### src/rtl/octave_tone_gen_pkg.sv
// Shared constants, FSM encoding and scaling helpers for the octave tone generator.
// Pure combinational helpers, no latency of their own.
// No flow control; values are consumed by the top and the octave controller.
package octave_tone_gen_pkg;

  localparam int RELOAD_W   = 20;
  localparam int FREQ_W     = 23;
  localparam int BASE_SHIFT = 2;

  localparam logic [2:0] OCT_MIN = 3'd3;
  localparam logic [2:0] OCT_MAX = 3'd7;
  localparam logic [2:0] OCT_RST = 3'd4;

  typedef enum logic [1:0] {
    IDLE    = 2'd0,
    PLAY    = 2'd1,
    RELEASE = 2'd2
  } state_t;

  // Half-period reload at the given octave; the mux value is defined at OCT_RST.
  // The top octave runs above the mux's base pitch, hence the single right shift.
  function automatic logic [RELOAD_W-1:0] scale_half(input logic [RELOAD_W-1:0] reload,
                                                     input logic [2:0]          oct);
    int sh;
    sh = BASE_SHIFT + int'(OCT_RST) - int'(oct);
    if (sh >= 0) begin
      return reload << sh;
    end
    return reload >> 1;
  endfunction

  // Displayed frequency x1000 at the given octave; octave 3 halves the base value.
  function automatic logic [FREQ_W-1:0] scale_freq(input logic [RELOAD_W-1:0] freq,
                                                   input logic [2:0]          oct);
    logic [FREQ_W-1:0] fw;
    fw = {{(FREQ_W-RELOAD_W){1'b0}}, freq};
    if (oct >= OCT_RST) begin
      return fw << (oct - OCT_RST);
    end
    return fw >> 1;
  endfunction

endpackage

### src/rtl/octave_tone_gen_octave_ctrl.sv
// Octave selector: rising-edge detect on up/down keys, saturating octave register.
// Latency: octave and check_octave_seven update the cycle after a key edge.
// No backpressure; key levels are sampled every cycle.
module octave_ctrl
  import octave_tone_gen_pkg::*;
(
  input  logic       clk,
  input  logic       rst_n,
  input  logic       oct_up,
  input  logic       oct_down,
  output logic [2:0] octave,
  output logic       check_octave_seven
);

  logic       up_prev_q, up_prev_d;
  logic       down_prev_q, down_prev_d;
  logic [2:0] octave_q, octave_d;
  logic       chk7_q, chk7_d;
  logic       up_edge, down_edge;

  // Edge detection and saturating step; simultaneous up and down edges cancel.
  always_comb begin
    up_prev_d   = oct_up;
    down_prev_d = oct_down;
    up_edge     = oct_up & ~up_prev_q;
    down_edge   = oct_down & ~down_prev_q;
    octave_d    = octave_q;
    if (up_edge && !down_edge && (octave_q != OCT_MAX)) begin
      octave_d = octave_q + 3'd1;
    end else if (down_edge && !up_edge && (octave_q != OCT_MIN)) begin
      octave_d = octave_q - 3'd1;
    end
    chk7_d = (octave_d == OCT_MAX);
  end

  // Key history, octave and top-octave flag registers.
  always_ff @(posedge clk or negedge rst_n) begin
    if (!rst_n) begin
      up_prev_q   <= 1'b0;
      down_prev_q <= 1'b0;
      octave_q    <= OCT_RST;
      chk7_q      <= 1'b0;
    end else begin
      up_prev_q   <= up_prev_d;
      down_prev_q <= down_prev_d;
      octave_q    <= octave_d;
      chk7_q      <= chk7_d;
    end
  end

  assign octave             = octave_q;
  assign check_octave_seven = chk7_q;

endmodule

### src/rtl/octave_tone_gen.sv
// Octave-shifted square-wave tone generator with glitch-free period-boundary updates.
// Latency: tone starts high one cycle after a key appears; freq_milli is registered (1 cycle).
// No backpressure; pitch/octave changes wait for the next full-period boundary.
module octave_tone_gen
  import octave_tone_gen_pkg::*;
(
  input  logic                clk,
  input  logic                rst_n,
  input  logic [RELOAD_W-1:0] note_reload,
  input  logic [RELOAD_W-1:0] note_freq,
  input  logic                oct_up,
  input  logic                oct_down,
  output logic                tone_out,
  output logic                busy,
  output logic [2:0]          octave,
  output logic                check_octave_seven,
  output logic [FREQ_W-1:0]   freq_milli
);

  localparam logic [RELOAD_W-1:0] ONE = {{(RELOAD_W-1){1'b0}}, 1'b1};

  state_t              state_q, state_d;
  logic [RELOAD_W-1:0] cnt_q, cnt_d;
  logic [RELOAD_W-1:0] act_half_q, act_half_d;
  logic                tone_q, tone_d;
  logic [FREQ_W-1:0]   freq_q, freq_d;
  logic [RELOAD_W-1:0] half;
  logic                key_on;
  logic                low_end;

  octave_ctrl u_octave_ctrl (
    .clk                (clk),
    .rst_n              (rst_n),
    .oct_up             (oct_up),
    .oct_down           (oct_down),
    .octave             (octave),
    .check_octave_seven (check_octave_seven)
  );

  // Scaling, displayed frequency and tone FSM; a new half value is only taken
  // when a period starts, so a running half-period is never shortened or split.
  always_comb begin
    half       = scale_half(note_reload, octave);
    key_on     = (note_reload != '0);
    freq_d     = key_on ? scale_freq(note_freq, octave) : '0;
    low_end    = (cnt_q == '0) && !tone_q;
    state_d    = state_q;
    cnt_d      = cnt_q;
    act_half_d = act_half_q;
    tone_d     = tone_q;
    unique case (state_q)
      IDLE: begin
        tone_d = 1'b0;
        if (key_on) begin
          state_d    = PLAY;
          act_half_d = half;
          cnt_d      = half - ONE;
          tone_d     = 1'b1;
        end
      end
      PLAY, RELEASE: begin
        if (low_end) begin
          // Full-period boundary: start the next period or fall silent.
          if (key_on) begin
            state_d    = PLAY;
            act_half_d = half;
            cnt_d      = half - ONE;
            tone_d     = 1'b1;
          end else begin
            state_d = IDLE;
            cnt_d   = '0;
            tone_d  = 1'b0;
          end
        end else begin
          if (cnt_q == '0) begin
            tone_d = 1'b0;
            cnt_d  = act_half_q - ONE;
          end else begin
            cnt_d = cnt_q - ONE;
          end
          if ((state_q == PLAY) && !key_on) begin
            state_d = RELEASE;
          end
        end
      end
      default: begin
        state_d = IDLE;
        cnt_d   = '0;
        tone_d  = 1'b0;
      end
    endcase
  end

  // FSM, counter, tone and frequency registers.
  always_ff @(posedge clk or negedge rst_n) begin
    if (!rst_n) begin
      state_q    <= IDLE;
      cnt_q      <= '0;
      act_half_q <= '0;
      tone_q     <= 1'b0;
      freq_q     <= '0;
    end else begin
      state_q    <= state_d;
      cnt_q      <= cnt_d;
      act_half_q <= act_half_d;
      tone_q     <= tone_d;
      freq_q     <= freq_d;
    end
  end

  assign tone_out   = tone_q;
  assign busy       = (state_q != IDLE);
  assign freq_milli = freq_q;

endmodule

### config.mk
export PLATFORM = ihp-sg13g2
export DESIGN_NAME = octave_tone_gen
export DESIGN_NICKNAME = d
export VERILOG_FILES = /design/src/rtl/octave_tone_gen_pkg.sv /design/src/rtl/octave_tone_gen_octave_ctrl.sv /design/src/rtl/octave_tone_gen.sv
export SDC_FILE = /design/constraint.sdc
export NUM_CORES = 1
export LEC_CHECK = 0
export BUFFER_PORTS_ARGS = -buffer_cell sg13g2_buf_2
export CAP_MARGIN = 20
export CORE_MARGIN = 20
export CORE_UTILIZATION = 35
export CTS_BUF_LIST = sg13g2_buf_16
export DETAILED_ROUTE_END_ITERATION = 8
export PLACE_DENSITY = 0.63
export SETUP_SLACK_MARGIN = 0.2
export SYNTH_ARGS = -nofsm -noshare
export SYNTH_HDL_FRONTEND = slang
export SYNTH_SLANG_ARGS = --single-unit
### constraint.sdc
create_clock -name clk -period 2.2 [get_ports clk]
set_clock_uncertainty 0.05 [all_clocks]
set_input_delay 0.11 -clock clk [delete_from_list [all_inputs] [get_ports clk]]
set_output_delay 0.11 -clock clk [all_outputs]
set_load 0.05 [all_outputs]
==> metrics, run 1 <==
core occupancy in the finished layout 42.3%; Hold WC Path Type primary input to flip-flop; IO buf count 72; WS Path Type flip-flop to flip-flop; clk buf depth 2; Slew Viols, Final 0; worst r2r src u_octave_ctrl.octave[1]; DR vias/cell 6.69; n_taps 0; final wirelength 23.9 mm; die width between 200 and 250 µm; hold_ws 35.7 ps; max-fanout violation count 1; Pwr Density about 550 nW/µm²; die area 44500 µm²; sequential element share of the synthesized area roughly 35%; crit path DAT between 1500 and 2000 ps; Worst Path Required 2250 ps; root buffer cell buf_16; FMAX 532 MHz; worst slew pin tran 341 ps; DRC Markers 0; FP Rows 44; Design Power 6.60 mW; DR WL/cell 28.6 µm; diode count 0; die height 211 µm; number of global-route vias before repair 5663; Final setup viols 0; largest net degree at the start of global routing 17; DRT Pass-1 Iters 5; Clk pwr share 24.2%; crit-path max cell delay 220 ps; max cap viols 0; Leak Pwr 1080 nW; routability-driven placement congestion ratio roughly 0.50; H-tree Lvls 4; first-pass GRT wire length 37.2 mm; grt total ovfl 0; Flop pwr share 36.9%; Distinct cells, synth 35; Synthesized Nets 732; syn avg cell area about 15 µm²; reg2reg path depth 9; reg2reg end cnt_q[11]; Via Count between 5000 and 6000; Hold Fails Final Rpt 0; CP top delay family simple AND/OR/NAND/NOR gates; core area 28300 µm²; Critical Path Fanout Max 8; Gate power share 38.9%; Most common cell on crit path mux2_1; Buffers & Inverters on Critical Path 1; Final TNS setup 0 ps; Warnings, synthesis 1; Hold EP freq_milli[22]; ys flop type dfrbpq_1; worst hold path depth 2; Post-Syn Area approximately 10000 µm²; Yosys reg bits slightly above 70; Critical Path End Type flip-flop; cell count after synthesis between 600 and 700; minimum clock period 1880 ps; RSZ-0062 raised after global routing false; worst vdd ir roughly 26000 µV; Initial Util 36.1%; Slew headroom 86.4%; failing checks max-fanout violations; worst path cell trace mux2_2 > mux2_1 > a221oi_1 > and4_1 > and4_2 > buf_4 > nand3_1 > mux2_1 > a21o_1; outcome finished with violations; Pint approximately 4.5 mW; initial antenna violation count 0; CTS tree done; setup slack, reg-to-reg 320 ps; share of the cycle needed by the critical path after routing 85.5%; slowest stage cell, crit path and4_1; nets 876; hold_sp note_freq[19]; clock sink count 72; net switching power 2.10 mW; Clock Latency Late Sink 220 ps; switching share of power between 30% and 40%; number of I/O pins between 70 and 80; DR iter-0 viols roughly 330; CTS Buf Count 17; clk slew on worst S/H paths approximately 20 ps; Final ANT Viol Nets 0; GRT Total Usage 7.20%; DP HPWL about 19 mm; critical path startpoint category flip-flop; share of layout cells above drive strength 1 14.6%; area grow syn2layout 17.3%
[worst max-delay path by stage]
stage / from / endpoint / slack, ps / cells after the start
after global routing: u_octave_ctrl.octave[2] / cnt_q[12] / 180 / 10
final: u_octave_ctrl.octave[1] / cnt_q[11] / 320 / 9
after floorplan: u_octave_ctrl.octave[1] / cnt_q[11] / 210 / 10
after detailed placement: u_octave_ctrl.octave[1] / cnt_q[19] / 150 / 11
after CTS: u_octave_ctrl.octave[1] / cnt_q[12] / 220 / 11
after global placement: u_octave_ctrl.octave[1] / cnt_q[19] / 180 / 11
[cell type report]
| type | instances | area [µm²] |
|---|---|---|
| clock buffer | 17 | 771 |
| clock inverter | 8 | 43.5 |
| fill | 1806 | 16400 |
| inverter | 27 | 149 |
| multi-input combinational | 532 | 5960 |
| sequential | 72 | 3530 |
| timing repair buffer | 182 | 1530 |
[kinds of logic (layout without fill, tap and decap cells)]
logic type,after synthesis,after routing,share of synthesized area [%]
buffers and inverters,84,234,7.58
xor gates and xnor gates,14,14,1.99
and+or+nand+nor,267,267,23.0
muxes,69,69,15.4
DFF,72,72,34.5
AOI/OAI and AO/OA,182,182,17.5
[per-layer routing]
metal	routed length [µm]	share of wire [%]	global-route usage [%]
Metal4	1180	4.9	0.327
Metal2	11500	48	16.9
Metal3	11200	47	12.1
Metal5	18	0.075	0
[stage by stage]
stage | cells | setup WS, ps | cell area, µm²
after floorplan | 688 | 208 | 10200
after global placement | 796 | 183 | 11000
after detailed placement | 796 | 152 | 11000
after CTS | 825 | 218 | 11800
after global routing | 838 | 181 | 12000
final | 838 | 320 | 12000
[synth_stat cells (19+ instances only)]
cell type  count  share of area, %
nor3_1        23               2.0
mux2_1        53               9.4
nor2_1        46               3.3
a22oi_1       26               2.8
o21ai_1       73               6.5
nand3_1       19               1.7
and2_1        25               2.2
dfrbpq_1      72                35
buf_1         26               1.8
nand2_1       81               5.8
inv_1         26               1.4
a21oi_1       60               5.3
[sequential cells by signal (all words and copies together) (netlist names)]
| name | count |
|---|---|
| freq_milli | 23 |
| u_octave_ctrl.check_octave_seven | 1 |
| state_q | 2 |
| tone_out | 1 |
| act_half_q | 20 |
| u_octave_ctrl.down_prev_q | 1 |
| u_octave_ctrl.up_prev_q | 1 |
| u_octave_ctrl.octave | 3 |
| cnt_q | 20 |
[power by group through the flow]
stage	clock network (mW)	logic, mW	registers [mW]
after floorplan	0	1.53	2.77
after global placement	0	2.47	2.44
after detailed placement	0	2.47	2.44
after CTS	1.62	2.49	2.43
after global routing	1.68	2.80	2.47
final	1.60	2.57	2.44
[repair_timing]
item	CTS	global route
pin swaps	1	4
endpoints found under the hold margin	2	0
setup endpoints to repair	6	28
gates resized for setup	4	17
setup buffers	2	13
hold buffers	2	0
cloned	0	0
[cells in the final DEF (no fill, tap or decap), types with 2 or more instances in the layout]
master and n:
nand2b_1 11, and2_1 25, xnor2_1 11, nor3_1 21, nor4_2 4, a221oi_1 6, nor4_1 16, or2_1 6
o21ai_1 73, a21o_1 16, nand2_1 81, buf_2 85, a21oi_1 60, and3_1 6, and4_1 3, mux2_2 2
mux4_1 16, a22oi_1 26, nand4_1 7, dlygate4sd3_1 2, nor2b_1 9, dfrbpq_2 2, xor2_1 3, buf_16 17
or3_1 3, or4_1 4, inv_1 34, dfrbpq_1 70, buf_4 5, nor3_2 2, nand3_1 19, mux2_1 51
nor2_1 46, buf_1 90
No activity file was read; power rests on OpenSTA's default activity.
==> run 2, diff against run 1 <==
==> constraint.sdc (replaced) <==
create_clock -name clk -period 2.35 [get_ports clk]
set_clock_uncertainty 0.05 [all_clocks]
set_input_delay 0.1175 -clock clk [delete_from_list [all_inputs] [get_ports clk]]
set_output_delay 0.1175 -clock clk [all_outputs]
set_load 0.05 [all_outputs]
==> run 2 against run 1 <==
  * The flow still finishes with violations (max-fanout violations)
  * Non-clock buffer count is 11 lower
  * Total power is 7.1% lower
  * Routed wire length is 2.3% higher
  * Sequential power is 7% lower
  * Maximum frequency is 11% lower
  * First-iteration DRC count is 5.7% lower
  * Count of clock-buffer cells in the layout stayed put
  * Clock power is 7% lower
  * Critical path type unchanged
  * Critical endpoint unchanged
  * Largest power group unchanged
==> metrics, run 2 (synthesized netlist as in run 1, its figures left out) <==
number of I/O pins 73; Flop pwr share between 30% and 40%; grt total ovfl 0; Final WS setup approximately 240 ps; slowest stage cell, crit path and4_2; Leak Pwr 1090 nW; number of global-route vias before repair 5655; Critical Path Fanout Max 6; die width 211 µm; RSZ-0062 raised after global routing true; DR iter-0 viols 315; GRT Total Usage 7.26%; Clk pwr share 24.4%; hold_ws ~48 ps; Metal2 wire length 11.9 mm; area grow syn2layout 16.3%; switching share of power 32.2%; Critical Path End Type flip-flop; crit-path max cell delay 260 ps; Initial Util 36.1%; share of the cycle needed by the critical path after routing 89.7%; wire length on Metal4 1.17 mm; Final ANT Viol Nets 0; nets around 870; failing checks max-fanout violations; commonest non-fill, non-tap cell in the layout buf_1; Largest register FFs 23; Hold WC Path Type primary input to flip-flop; Slew headroom 85.2%; root buffer cell buf_16; Gate power share about 39%; core area 28300 µm²; DRC Markers 0; critical path startpoint category flip-flop; die area 44500 µm²; most frequent cells in the layout buf_1 (84), nand2_1 (81), buf_2 (78); Filler Cell Count 1777; routability-driven placement congestion ratio 0.513; Worst Path Required 2400 ps; WS Path Type flip-flop to flip-flop; multi-input combinational cell area 5940 µm²; Seq. cell area 3530 µm²; placed cell area 10900 µm²; minimum clock period 2110 ps; Design Area, Final 11900 µm²; pre-CTS setup slack 295 ps; clk slew on worst S/H paths 30 ps; first-pass GRT wire length 37.4 mm; FP Rows 44; Final setup viols 0; worst slew pin tran approximately 370 ps; clk buf depth 2; Hold Fails Final Rpt 0; DR WL/cell 29.6 µm; DRT Pass-1 Iters 5; Metal3 WL 11.4 mm; Pint between 4 and 5 mW; die height 211 µm; IO buf count 72; CTS tree done; Final TNS setup 0 ps; net switching power 1.98 mW; n_taps 0; largest net degree at the start of global routing 17; Via Count 5585; DR vias/cell 6.75; diode count 0; final wirelength 24.5 mm; Clock Latency Late Sink 220 ps; worst path cell trace buf_1 > mux2_1 > a21o_1 > a221oi_1 > and4_2 > and4_2 > buf_1 > nand3_1 > mux2_1 > a21o_1; worst vdd ir 12500 µV; max-fanout violation count 1; FMAX around 470 MHz; outcome finished with violations; max cap viols 0; CTS Buf Count 17; Slew Viols, Final 0; share of layout cells above drive strength 1 between 10% and 20%; DP HPWL 19.5 mm; crit path DAT around 2200 ps; clock sink count 72; Pwr Density 515 nW/µm²; initial antenna violation count 0; H-tree Lvls 4
## run 2: cell count changes in the layout (fill, tap and decap cells not counted), moves of 2 or more
| cell | delta |
|---|---|
| buf_2 | -7 |
| dfrbpq_2 | -2 |
| buf_1 | -6 |
| buf_4 | -2 |
| dlygate4sd3_1 | +4 |
| mux2_1 | +2 |
| mux2_2 | -2 |
| dfrbpq_1 | +2 |
## run 2: timing repair
action,in CTS,in global routing
setup buffers,0,9
endpoints found under the setup margin,0,15
gates resized for setup,0,10
hold endpoints to repair,2,4
hold buffers,2,4
## run 2: per-layer routing
layer / vias to the layer above / share of wire [%] / GRT usage, %
Metal3: 168 / 47 / 12.2
Metal2: 2610 / 49 / 17.0
Metal4: 2 / 4.8 / 0.446
Metal5: - / 0.012 / 0
Metal1: 2805 / - / -
## run 2: per-stage QoR
| step | util, % | instances | total power [mW] |
|---|---|---|---|
| after floorplan | - | 688 | 4.03 |
| after CTS | 41.4 | 814 | 6.12 |
| after detailed placement | 38.4 | 787 | 4.60 |
| after global placement | 38.4 | 787 | 4.60 |
| final | 42.0 | 827 | 6.13 |
| after global routing | 42.0 | 827 | 6.42 |
## run 2: area by class of cell
cell class | count | area share (%)
timing repair buffer | 171 | 12.3
clock buffer | 17 | 6.48
sequential | 72 | 29.7
multi-input combinational | 532 | 50.0
inverter | 27 | 1.25
clock inverter | 8 | 0.366
## run 2: final timing paths
path / cells after the start / slack [ps] / end / startpoint
max: 10 / 240 / cnt_q[11] / u_octave_ctrl.octave[1]
min in group asynchronous: 1 / 110 / cnt_q[12] / rst_n
max in group asynchronous: 3 / 1590 / u_octave_ctrl.octave[2] / rst_n
max reg2reg: 10 / 240 / cnt_q[11] / u_octave_ctrl.octave[1]
min: 3 / 50 / freq_milli[14] / note_freq[15]
min reg2reg: 2 / 250 / act_half_q[15] / act_half_q[15]
## run 2: worst max-delay path: cells and delay by family, from the launching register on
family | cells | cell delay [ps]
mux | 2 | 340
flops | 1 | 230
compound gates | 3 | 470
buf+inv | 2 | 260
simple gates | 3 | 630
## run 2: power groups by stage
stage	registers (mW)	clock network, mW	logic [mW]
after detailed placement	2.29	0	2.32
after global routing	2.30	1.57	2.56
final	2.28	1.49	2.36
after global placement	2.28	0	2.31
after floorplan	2.60	0	1.43
after CTS	2.27	1.51	2.33
==> run 3, diff against run 2 <==
--- a/config.mk
+++ b/config.mk
@@ -12,6 +12,7 @@
 export CTS_BUF_LIST = sg13g2_buf_16
 export DETAILED_ROUTE_END_ITERATION = 8
 export PLACE_DENSITY = 0.63
+export REMOVE_ABC_BUFFERS = 1
 export SETUP_SLACK_MARGIN = 0.2
 export SYNTH_ARGS = -nofsm -noshare
 export SYNTH_HDL_FRONTEND = slang
==> run 3 against run 2 <==
  * The flow still finishes with violations (max-fanout violations)
  * Cell count down 1.8%
  * Routed wire length decreased by 1.8%
  * First-iteration DRC count down 3.8%
  * Hold slack improved by 7.6 ps
  * Highest routed layer unchanged
==> metrics, run 3 (synthesized netlist as in run 1, its figures left out) <==
outcome finished with violations; failing checks max-fanout violations; die height 211 µm; Slew Viols, Final 0; routability-driven placement congestion ratio 0.569; DR iter-0 viols about 300; number of I/O pins 73; CTS Buf Count 17; Final ANT Viol Nets 0; Gate power share 37.8%; n_taps 0; minimum clock period 2020 ps; RSZ-0062 raised after global routing true; Hold Fails Final Rpt 0; crit path capture cnt_q[16]; most frequent cells in the layout nand2_1 (81), buf_2 (79), buf_1 (74); Design Area, Final approximately 12000 µm²; Flop pwr share a little under two fifths; Placed Instances a little under 800; first-pass GRT wire length 36.8 mm; net switching power 1.95 mW; Post-Layout Cell Count 812; number of global-route vias before repair 5495; max cap viols 0; share of layout cells above drive strength 1 between 10 and 15%; grt total ovfl 0; Via Count about 5600; Leak Pwr around 1100 nW; die width 211 µm; worst path cell trace buf_1 > buf_2 > mux2_1 > mux2_1 > mux2_1 > o21ai_1 > and4_2 > buf_1 > nand3_1 > xnor2_1 > o21ai_1; Final setup viols 0; share of the cycle needed by the critical path after routing approximately 86%; diode count 0; crit-path max cell delay between 200 and 300 ps; commonest non-fill, non-tap cell in the layout nand2_1; max-fanout violation count 1; Largest register FFs 23; worst slew pin tran 453 ps; FMAX 496 MHz; initial antenna violation count 0; largest net degree at the start of global routing 17; WS Path Type flip-flop to flip-flop; Clk pwr share 24.5%; reg2reg path depth 11; Pint just over 4 mW; hold_ws 55.5 ps; final wirelength 24.0 mm; DR vias/cell 6.84; placed cell area roughly 11000 µm²; Most common cell on crit path mux2_1; worst vdd ir 15200 µV; Initial Util 36.1%; Pwr Density 520 nW/µm²; wire length on Metal4 1.12 mm; Final WS setup 333 ps; DRT Pass-1 Iters 5; Metal3 WL 11.2 mm; crit path DAT 2040 ps; DR WL/cell 29.6 µm; reg2reg end cnt_q[16]; core area 28300 µm²; IO buf count 72; Clock Latency Late Sink around 210 ps; DP HPWL around 19 mm; GRT Total Usage ~7.2%; root buffer cell buf_16; CP Depth 11; clk slew on worst S/H paths roughly 20 ps; Buffers & Inverters on Critical Path 3; CTS tree done; Critical path origin u_octave_ctrl.octave[1]; Metal2 wire length around 12 mm; Critical Path Fanout Max 7; die area between 40000 and 50000 µm²; FP Rows 44; clk buf depth 2; setup slack, reg-to-reg between 300 and 400 ps; clock sink count just over 70; Hold WC Path Type primary input to flip-flop; Worst Path Required about 2400 ps; Critical Path End Type flip-flop; worst r2r src u_octave_ctrl.octave[1]; nets 850; DRC Markers 0; H-tree Lvls 4; pre-CTS setup slack ~280 ps; critical path startpoint category flip-flop; switching share of power 32.0%; Slew headroom 81.9%; slowest stage cell, crit path and4_2; area grow syn2layout 14.6%; CP top delay family buffers and inverters
run 3: worst register-to-register path: stages (launching register included):
cell and delay (ps):
dfrbpq_1 220, buf_1 180, buf_2 160, mux2_1 190, mux2_1 120, mux2_1 120, o21ai_1 90, and4_2 260
buf_1 130, nand3_1 100, xnor2_1 130, o21ai_1 120
run 3: final cells by class:
class	instances	area, µm²
Inverter	27	149
Clock inverter	8	43.5
Sequential cell	72	3530
Multi-Input combinational cell	532	5930
Clock buffer	17	771
Fill cell	1769	16600
Timing Repair Buffer	156	1300
run 3: routing by layer:
metal   global-route usage (%)  part of all wire (%)  vias to the layer above
Metal1                       -                     -                     2778
Metal2                    17.0                    49                     2587
Metal3                    12.0                    47                      184
Metal4                   0.347                   4.7                        4
Metal5                       0                 0.079                        -
run 3: through the flow:
stage          utilization [%]  TNS (ps)  total power, mW
5_1_grt                   41.3         0             6.39
3_5_place_dp              38.2         0             4.59
3_3_place_gp              38.2         0             4.57
2_1_floorplan                -    -10930             4.05
4_1_cts                   41.2         0             6.10
6_report                  41.3         0             6.09
run 3: how the worst min path moves through the flow:
| stage | end | cells after the start | from |
|---|---|---|---|
| after floorplan | u_octave_ctrl.down_prev_q | 0 | oct_down |
| after global routing | freq_milli[17] | 3 | note_freq[18] |
| after detailed placement | u_octave_ctrl.up_prev_q | 1 | oct_up |
| after CTS | freq_milli[10] | 3 | note_freq[11] |
| final | freq_milli[17] | 3 | note_freq[18] |
| after global placement | u_octave_ctrl.up_prev_q | 1 | oct_up |
run 3: power by group through the flow:
stage               clock network, mW  registers, mW  logic (mW)
floorplan                           0           2.75        1.30
global placement                    0           2.30        2.27
detailed placement                  0           2.30        2.28
CTS                              1.51           2.30        2.29
global route                     1.56           2.33        2.50
finish                           1.49           2.29        2.31
run 3: timing repair:
action                                  CTS  global route
endpoints found under the hold margin     2             0
resized for setup                         0             6
setup buffers                             0             3
endpoints found under the setup margin    0            12
hold buffers                              2             0
